File: config.mk
export PLATFORM = ihp-sg13g2
export DESIGN_NAME = extnd
export DESIGN_NICKNAME = d
export VERILOG_FILES = /design/src/rtl/extnd.sv
export SDC_FILE = /design/constraint.sdc
export NUM_CORES = 1
export LEC_CHECK = 0
export ABC_AREA = 1
export BUFFER_PORTS_ARGS = -buffer_cell sg13g2_buf_2
export CORE_AREA = 20 20 94 97
export CTS_CLUSTER_DIAMETER = 120
export DETAILED_ROUTE_END_ITERATION = 10
export DIE_AREA = 0 0 114 117
export HOLD_SLACK_MARGIN = 0.1
export PLACE_DENSITY = 0.83
export SETUP_SLACK_MARGIN = 0.5
export SLEW_MARGIN = 20
export SYNTH_ARGS = -nofsm -noshare
export SYNTH_HDL_FRONTEND = slang
export SYNTH_SLANG_ARGS = --single-unit
File: constraint.sdc
create_clock -name clk -period 1.53 [get_ports clk]
set_input_delay 0.153 -clock clk [delete_from_list [all_inputs] [get_ports clk]]
set_output_delay 0.153 -clock clk [all_outputs]
set_load 0.03 [all_outputs]
File: src/rtl/extnd.sv
// extnd: widens a 16-bit immediate to a 32-bit operand.
// Sign-extend, zero-extend, load-upper and signed-byte modes, one cycle of
// latency, with out_valid marking a cycle whose data came from a valid input.
module extnd #(
  parameter int unsigned    IN_W        = 16,
  parameter int unsigned    OUT_W       = 32,
  parameter logic [OUT_W-1:0] RESET_VALUE = '0
) (
  input  logic             clk,
  input  logic             rst,
  input  logic [IN_W-1:0]  data_16bit,
  input  logic [1:0]       ext_op,
  input  logic             in_valid,
  output logic [OUT_W-1:0] data_32bit,
  output logic             out_valid
);

  localparam int unsigned PAD_W  = OUT_W - IN_W;
  localparam int unsigned BYTE_W = 8;
  localparam int unsigned BPAD_W = OUT_W - BYTE_W;

  typedef enum logic [1:0] {
    EXT_SIGN  = 2'b00,
    EXT_ZERO  = 2'b01,
    EXT_UPPER = 2'b10,
    EXT_BYTE  = 2'b11
  } ext_op_e;

  logic [OUT_W-1:0] w_ext;
  logic [OUT_W-1:0] r_data;
  logic             r_valid;

  // Select the extended value for the current mode; sign-extend is the default.
  always_comb begin
    w_ext = {{PAD_W{data_16bit[IN_W-1]}}, data_16bit};
    case (ext_op_e'(ext_op))
      EXT_SIGN:  w_ext = {{PAD_W{data_16bit[IN_W-1]}}, data_16bit};
      EXT_ZERO:  w_ext = {{PAD_W{1'b0}}, data_16bit};
      EXT_UPPER: w_ext = {data_16bit, {PAD_W{1'b0}}};
      EXT_BYTE:  w_ext = {{BPAD_W{data_16bit[BYTE_W-1]}}, data_16bit[BYTE_W-1:0]};
      default:   w_ext = {{PAD_W{data_16bit[IN_W-1]}}, data_16bit};
    endcase
  end

  // Output registers: reset wins, data holds when no valid input arrives.
  always_ff @(posedge clk) begin
    if (rst) begin
      r_data  <= RESET_VALUE;
      r_valid <= 1'b0;
    end else begin
      r_valid <= in_valid;
      if (in_valid) begin
        r_data <= w_ext;
      end
    end
  end

  assign data_32bit = r_data;
  assign out_valid  = r_valid;

endmodule

==> results of run 1 <==
==> final cells by class <==
class | count | area (sq um) | share of cell area [%]
Sequential cell | 33 | 1620 | 42.2
Multi-Input combinational cell | 137 | 1100 | 28.8
Timing Repair Buffer | 70 | 617 | 16.1
Tie cell | 33 | 240 | 6.25
Clock buffer | 9 | 131 | 3.41
Inverter | 12 | 85.3 | 2.23
Clock inverter | 7 | 38.1 | 0.994
==> cells in the final DEF (no fill, tap or decap) <==
cell type	count
dlygate4sd3_1	1
nand2_1	64
nor2_2	1
buf_4	9
inv_8	1
buf_2	55
inv_2	4
o21ai_1	18
nor2_1	15
nand3_1	9
buf_1	14
dfrbpq_1	33
a21oi_1	28
nand2_2	2
tiehi	33
inv_1	14
==> tightest hold or removal path, stage by stage <==
cell	delay (ns)
buf_2	0.07
nand2_1	0.05
a21oi_1	0.05
==> path summary, 6_finish.rpt <==
check                                                  from                     endpoint  slack, ns  cells past startpoint
worst max-delay path                                    rst  data_32bit[28]$_SDFFE_PP0P_       0.58                      6
worst min-delay path                          data_16bit[7]   data_32bit[7]$_SDFFE_PP0P_       0.14                      3
worst max register to register  data_32bit[22]$_SDFFE_PP0P_  data_32bit[22]$_SDFFE_PP0P_       0.99                      4
worst min register to register   data_32bit[3]$_SDFFE_PP0P_   data_32bit[3]$_SDFFE_PP0P_       0.31                      2
==> registers in the layout, summed over array words and instances (netlist names) <==
name / count
data_32bit: 32
out_valid: 1
==> through the flow <==
| step | setup slack (ns) | power [uW] | hold WS (ns) | cell area (sq um) | cells |
|---|---|---|---|---|---|
| detailed placement | 0.482 | 1480 | 0.298 | 3650 | 284 |
| finish | 0.585 | 1910 | 0.142 | 3830 | 301 |
| CTS | 0.584 | 1920 | 0.128 | 3830 | 301 |
| global route | 0.534 | 1980 | 0.120 | 3830 | 301 |
| floorplan | 0.825 | 1400 | 0.258 | 3210 | 226 |
| global placement | 0.547 | 1470 | 0.293 | 3650 | 284 |
==> cell families after synthesis <==
| group | Yosys count |
|---|---|
| AOI/OAI and AO/OA | 46 |
| DFF | 33 |
| buffers and inverters | 23 |
| and+or+nand+nor | 91 |
| other | 1 |
==> routing by layer <==
layer	GRT usage (%)	vias to the layer above	routed length (um)	share of wire, %
Metal1	-	824	-	-
Metal2	18.3	650	3510	56
Metal3	9.77	40	2560	41
Metal5	0	-	0	0
Metal4	0	0	217	3.5
==> power breakdown <==
group          switching (uW)  total, uW  internal [uW]
sequential               16.8       1240           1230
combinational             148        223           74.9
clock                     215        444            229
total                     379       1910           1530
==> flow_summary.toml, run 1 <==
[synth]
yosys-top-cells-area = "dfrbpq_1 (54%), nand2_1 (16%), a21oi_1 (8.5%), o21ai_1 (5.5%), nor2_1 (3.7%)"
synth-simple-area-share_pct = 23.1
synth.area.mux_share_pct = 0
synth.most_common_cell = "nand2_1"
synth-xor-area-share_pct = 0
synth_flop_cell = "dfrbpq_1"
yosys.area.top_type = "dfrbpq_1"
synth_comb_area_leader = "simple AND/OR/NAND/NOR gates"
synth.cell_area_sq_mm = 0.00298
ys_top_cells_by_count = "nand2_1 (64), dfrbpq_1 (33), a21oi_1 (28)"
synth-compound-area-share_pct = 14.0
yosysWarnings = 1
synth_seq_area_share_pct = 54.3
netlist.area_leader.share_pct = 54.3
yosys.cell_types.count = 16
ys_ff_latch = 33
syn_inst = 194
syn_area_per_cell_sq_um = 15.3

[clock_tree]
clk_pin_slew_ns = 0.04
cts_hold_buf = 1
cts_buffers = 9
cts.path.max_buffers = 2
cts_root_buf = "buf_4"
clock_latency_ns = 0.22
cts_resized = 0
clock_sinks = 33
postCtsSetupRepairBufs = 0
htreeDepth = 3
cts_tree = "done"

[layout]
diodes = 0
drive_above_1_share_pct = 23.9
area_delta_synth_final_pct = 28.8
post-route-util_pct = 72.7
fillers = 274
layout.nets = 317

[min_path]
hold_path_class = "in -> reg"

[sta]
fmax_ghz = 1.06
drv_fanout = 0
max_slew_margin_pct = 90.5
skew_ns = 0
period_minus_slack_ns = 0.945
report.final.setup_viol = 0
final_max_slew_viol_count = 0
fin_crit_sh_pct = 61.8
worst_slew_pin_slew_ns = 0.238
rsz0062_at_grt = "false"
finalHoldViolCount = 0
setup-tns-final_ns = 0

[floorplanning]
num_io_pins = 54
core_sq_mm = 0.00527
die_x_um = 114
rows = 19
die_y_um = 117
nWellTaps = 0
die_area_sq_mm = 0.0133
initial_core_util_pct = 56.4

[placed_design]
gp_congestion = 0.484
place.port_buffers = 53
dp.final_hpwl_um = 5110

[critical_path]
setup.worst_path.start_class = "input pin"
cp.arrival_ns = 1.04
cp_data_required_time_ns = 1.62
worstPathMaxFanout = 8
max_stage_delay_ns = 0.37
cp-end-kind = "flip-flop"
cpMaxStageDelayCell = "dlygate4sd3_1"
cp_top_family = "buffers and inverters"
path_class = "in -> reg"
crit_chain = "dlygate4sd3_1, buf_2, inv_2, buf_1, o21ai_1, nor2_1"
worst-path-buf-inv = 4

[drt]
routed_via_density = 5.03
first_pass_iters = 4
routed_wl_um = 6290
vias = 1514
wl_per_cell_um = 20.9
drc = 0
drt_iter0_markers = 72
ant_nets = 0

[job]
max_cap_violations = 0

[global_routing]
gr-total-overflow = 0
grt_max_degree = 9
grt_use_total_pct = 6.79
antenna_found_initial = 0
grt_pass1_wl_um = 9660
first_global_vias = 1537

[power]
p_leak_uw = 0.106
power.density_mw_per_mm2 = 498
vdd.ir_drop.worst_mv = 4.70

[status]
run_status = "completed"
(Power assumes the default switching activity.)
==> run 2, diff against run 1 <==
Settings changed: CORE_AREA 20 20 94 97 to 20 20 101 104, DIE_AREA 0 0 114 117 to 0 0 121 124, PLACE_DENSITY 0.83 to 0.74.
Clock period 1.53 ns to 0.8 ns, I/O delays scaled along.
==> run 2 against run 1 <==
  * Sequential share of layout area shrank 7.9 points
  * Sequential cell count is the same
  * Die area grew 12%
  * Critical endpoint is now data_32bit[1]
  * Largest cell class unchanged
  * Largest power group unchanged
==> flow_summary.toml, run 2 (synthesis gave the netlist of run 1 again) <==
[status]
run_status = "completed"

[layout]
final_cell_mix = "buf_2 (40), buf_8 (38), nand2_1 (37), dfrbpq_2 (33), tiehi (33)"
final_common_cell = "buf_2"
diodes = 0
stdcell_area_sq_mm = 0.00490
largest_register_ffs = 32
layout.nets = 353
area_delta_synth_final_pct = 64.5
post-route-util_pct = 76.5
drive_above_1_share_pct = 48.4
stdcell_count = 337

[placed_design]
dp_worst_setup_slack_ns = 0.0345
gp_congestion = 0.483
dp.final_hpwl_um = 4980
place.port_buffers = 53
placedCellCount = 285
placed_cell_area_sq_mm = 0.00378

[power]
p_leak_uw = 0.146
vdd.ir_drop.worst_mv = 15.8
power.density_mw_per_mm2 = 808

[floorplanning]
num_io_pins = 54
nWellTaps = 0
rows = 21
die_y_um = 124
die_x_um = 121
die_area_sq_mm = 0.0150
core_sq_mm = 0.00640
initial_core_util_pct = 46.5

[critical_path]
cp_data_required_time_ns = 0.72
crit_chain = "buf_8"
cpMaxStageDelayCell = "dfrbpq_2"
worstPathMaxFanout = 2
cp-startpoint = "data_32bit[1]$_SDFFE_PP0P_"
cp_top_family = "flip-flops"
rr_startpoint = "data_32bit[22]$_SDFFE_PP0P_"
path_class = "reg -> out"
worst-path-buf-inv = 1
max_stage_delay_ns = 0.21
cp-end-kind = "output port"
cp.arrival_ns = 0.52
setup.worst_path.start_class = "flip-flop"

[clock_tree]
htreeDepth = 3
cts_root_buf = "buf_4"
clk_pin_slew_ns = 0.04
cts.path.max_buffers = 2
cts_tree = "done"
cts_buffers = 9
clock_sinks = 33
clock_latency_ns = 0.22

[drt]
routed_wl_um = 6940
routed_via_density = 4.94
drt_iter0_markers = 84
ant_nets = 0
vias = 1665
drc = 0
first_pass_iters = 4
wl_per_cell_um = 20.6

[sta]
report.final.setup_viol = 0
max_slew_margin_pct = 92.7
setup-tns-final_ns = 0
rsz0062_at_grt = "true"
drv_fanout = 0
fmax_ghz = 1.67
worst_slack_ns = 0.202
period_minus_slack_ns = 0.598
worst_slew_pin_slew_ns = 0.184
fin_crit_sh_pct = 74.8
finalHoldViolCount = 0
final_max_slew_viol_count = 0
skew_ns = 0

[global_routing]
first_global_vias = 1685
grt_use_total_pct = 6.58
antenna_found_initial = 0
grt_pass1_wl_um = 10500
grt_max_degree = 9
gr-total-overflow = 0

[min_path]
hold_path_class = "in -> reg"
holdCritStartpoint = "rst"

[job]
max_cap_violations = 0
==> run 2: worst paths after layout <==
check                                                    to  slack [ns]  cells past startpoint
worst max register to register  data_32bit[22]$_SDFFE_PP0P_        0.22                      5
worst min register to register   data_32bit[3]$_SDFFE_PP0P_        0.33                      2
worst min-delay path             data_32bit[5]$_SDFFE_PP0P_        0.02                      2
worst max-delay path                          data_32bit[1]        0.20                      1
==> run 2: through the flow <==
stage                     hold WS (ns)  power (uW)
after floorplan                  0.185        2750
after global placement           0.240        2870
after detailed placement         0.249        2870
after CTS                      0.00889        3930
after global routing          -0.00204        4110
final                           0.0201        3950
==> run 2: cell type report <==
| type | instances | area, sq um |
|---|---|---|
| Tie cell | 33 | 240 |
| Clock inverter | 7 | 38.1 |
| Clock buffer | 9 | 131 |
| Timing Repair Buffer | 106 | 1470 |
| Sequential cell | 33 | 1680 |
| Fill cell | 271 | 1510 |
| Multi-Input combinational cell | 137 | 1240 |
| Inverter | 12 | 103 |
==> run 2: what timing repair did <==
action,CTS,global route
setup buffers,30,6
gates resized for setup,83,34
endpoints found under the setup margin,65,65
pin swaps,28,8
hold endpoints to repair,14,13
==> run 2: per-layer routing <==
metal / routed length (um) / vias to the layer above / track usage, %
Metal3: 2770 / 43 / 9.29
Metal5: 0 / - / 0
Metal1: - / 901 / -
Metal2: 3980 / 721 / 17.9
Metal4: 198 / 0 / 0
==> run 2: where the power goes <==
group          internal [uW]  switching (uW)
sequential              2380            50.1
clock                    438             417
combinational            345             326
==> run 3, diff against run 2 <==
Settings changed: CORE_AREA 20 20 101 104 to 20 20 97 100, DIE_AREA 0 0 121 124 to 0 0 117 120, PLACE_DENSITY 0.74 to 0.78.
==> run 3 against run 2 <==
  * Count of clock-buffer cells in the layout unchanged
  * Core utilization increased by 9.5 points
  * Register-to-register slack barely moved
  * Fmax grew 0.18%
  * Wire length rose by 10%
  * Die area decreased by 6.4%
  * First-iteration DRC count shrank 2.4%
  * Clock power shrank 0.8%
  * Worst hold slack better by 0.022 ns
  * Sequential power hardly changed
  * Global-route usage rose by 0.51 points
  * Critical path type unchanged
  * Critical endpoint is now data_32bit[0]
  * Largest power group unchanged
==> flow_summary.toml, run 3 (synthesis gave the netlist of run 1 again) <==
[critical_path]
max_stage_delay_ns = 0.21
cp_top_family = "flip-flops"
cpMaxStageDelayCell = "dfrbpq_2"
crit_chain = "buf_8"
cp_data_required_time_ns = 0.72
setup.worst_path.start_class = "flip-flop"
cp-end-kind = "output port"
path_class = "reg -> out"
cp.arrival_ns = 0.52
worst-path-buf-inv = 1
worstPathMaxFanout = 2

[placed_design]
dp.final_hpwl_um = 4860
place.port_buffers = 53
placed_cell_area_sq_mm = 0.00379
gp_congestion = 0.491

[layout]
layout.nets = 355
final_common_cell = "nand2_1"
final_cell_mix = "nand2_1 (42), buf_8 (40), dfrbpq_2 (33), tiehi (33), buf_2 (33)"
fillers = 197
seq_area_sq_mm = 0.00168
stdcell_area_sq_mm = 0.00499
drive_above_1_share_pct = 45.7
area_delta_synth_final_pct = 67.7
largest_register_ffs = 32
multi_input_area_sq_mm = 0.00122
diodes = 0

[sta]
max_slew_margin_pct = 93.1
setup-tns-final_ns = 0
fmax_ghz = 1.67
final_max_slew_viol_count = 0
rsz0062_at_grt = "true"
report.final.setup_viol = 0
fin_crit_sh_pct = 74.7
skew_ns = 0
drv_fanout = 0
finalHoldViolCount = 0
period_minus_slack_ns = 0.597
worst_slew_pin_slew_ns = 0.172

[clock_tree]
cts_buffers = 9
htreeDepth = 3
cts.path.max_buffers = 2
clock_latency_ns = 0.21
clk_pin_slew_ns = 0.04
cts_root_buf = "buf_4"
cts_tree = "done"
clock_sinks = 33

[power]
power.density_mw_per_mm2 = 797
p_leak_uw = 0.109
vdd.ir_drop.worst_mv = 13.0

[drt]
vias = 1726
routed_wl_um = 7660
routed_via_density = 5.09
first_pass_iters = 4
drc = 0
wl_per_cell_um = 22.6
ant_nets = 0
drt_iter0_markers = 82

[floorplanning]
initial_core_util_pct = 51.2
die_y_um = 120
nWellTaps = 0
rows = 20
core_sq_mm = 0.00581
die_area_sq_mm = 0.0140
die_x_um = 117
num_io_pins = 54

[global_routing]
first_global_vias = 1736
gr-total-overflow = 0
grt_pass1_wl_um = 10900
grt_max_degree = 9
grt_use_total_pct = 7.09
antenna_found_initial = 0

[min_path]
hold_path_class = "in -> reg"

[status]
run_status = "completed"

[job]
max_cap_violations = 0
==> run 3: per-layer routing <==
metal | global-route usage [%] | vias to the layer above | routed length (um)
Metal5 | 0 | - | 0
Metal4 | 0 | 0 | 176
Metal3 | 10.2 | 43 | 2940
Metal2 | 19.6 | 779 | 4550
Metal1 | - | 904 | -
==> run 3: final timing paths <==
check / startpoint / to / slack (ns) / cells past startpoint
worst max-delay path: data_32bit[0]$_SDFFE_PP0P_ / data_32bit[0] / 0.20 / 1
worst min-delay path: rst / out_valid$_SDFF_PP0_ / 0.04 / 2
worst max register to register: data_32bit[17]$_SDFFE_PP0P_ / data_32bit[17]$_SDFFE_PP0P_ / 0.22 / 5
worst min register to register: data_32bit[1]$_SDFFE_PP0P_ / data_32bit[1]$_SDFFE_PP0P_ / 0.38 / 3
==> run 3: power breakdown <==
group | internal [uW] | switching [uW]
combinational | 363 | 337
clock | 438 | 408
sequential | 2380 | 53.6
==> run 3: worst register-to-register path: stages (launching register included) <==
cell      delay, ns
dfrbpq_2       0.20
buf_2          0.08
nand2_2        0.05
nand2_1        0.05
nand2_2        0.04
nand2_1        0.04
==> run 3: cell type report <==
cell class	instances	share of cell area (%)
tie cells	33	4.80
clock inverters	7	0.764
clock buffers	9	2.62
flip-flops and latches	33	33.6
inverters	12	2.07
multi-input cells	137	24.5
repair buffers	108	31.7
==> run 3: what timing repair did <==
item,4_1_cts,5_1_grt
setup buffers,27,9
setup endpoints to repair,66,65
hold endpoints to repair,8,7
resized for setup,91,32
pin swaps,29,9
gates cloned,0,0
==> run 3: per-stage QoR <==
step | std cells | power (uW) | util (%) | hold slack, ns | worst slack, ns
6_report | 339 | 3980 | 85.9 | 0.0417 | 0.203
5_1_grt | 339 | 4120 | 85.9 | 0.0361 | 0.168
4_1_cts | 330 | 3910 | 82.1 | 0.0290 | 0.212
3_5_place_dp | 287 | 2870 | 65.3 | 0.255 | 0.0328
3_3_place_gp | 287 | 2860 | 65.3 | 0.250 | 0.0319
2_1_floorplan | 226 | 2750 | - | 0.185 | 0.181
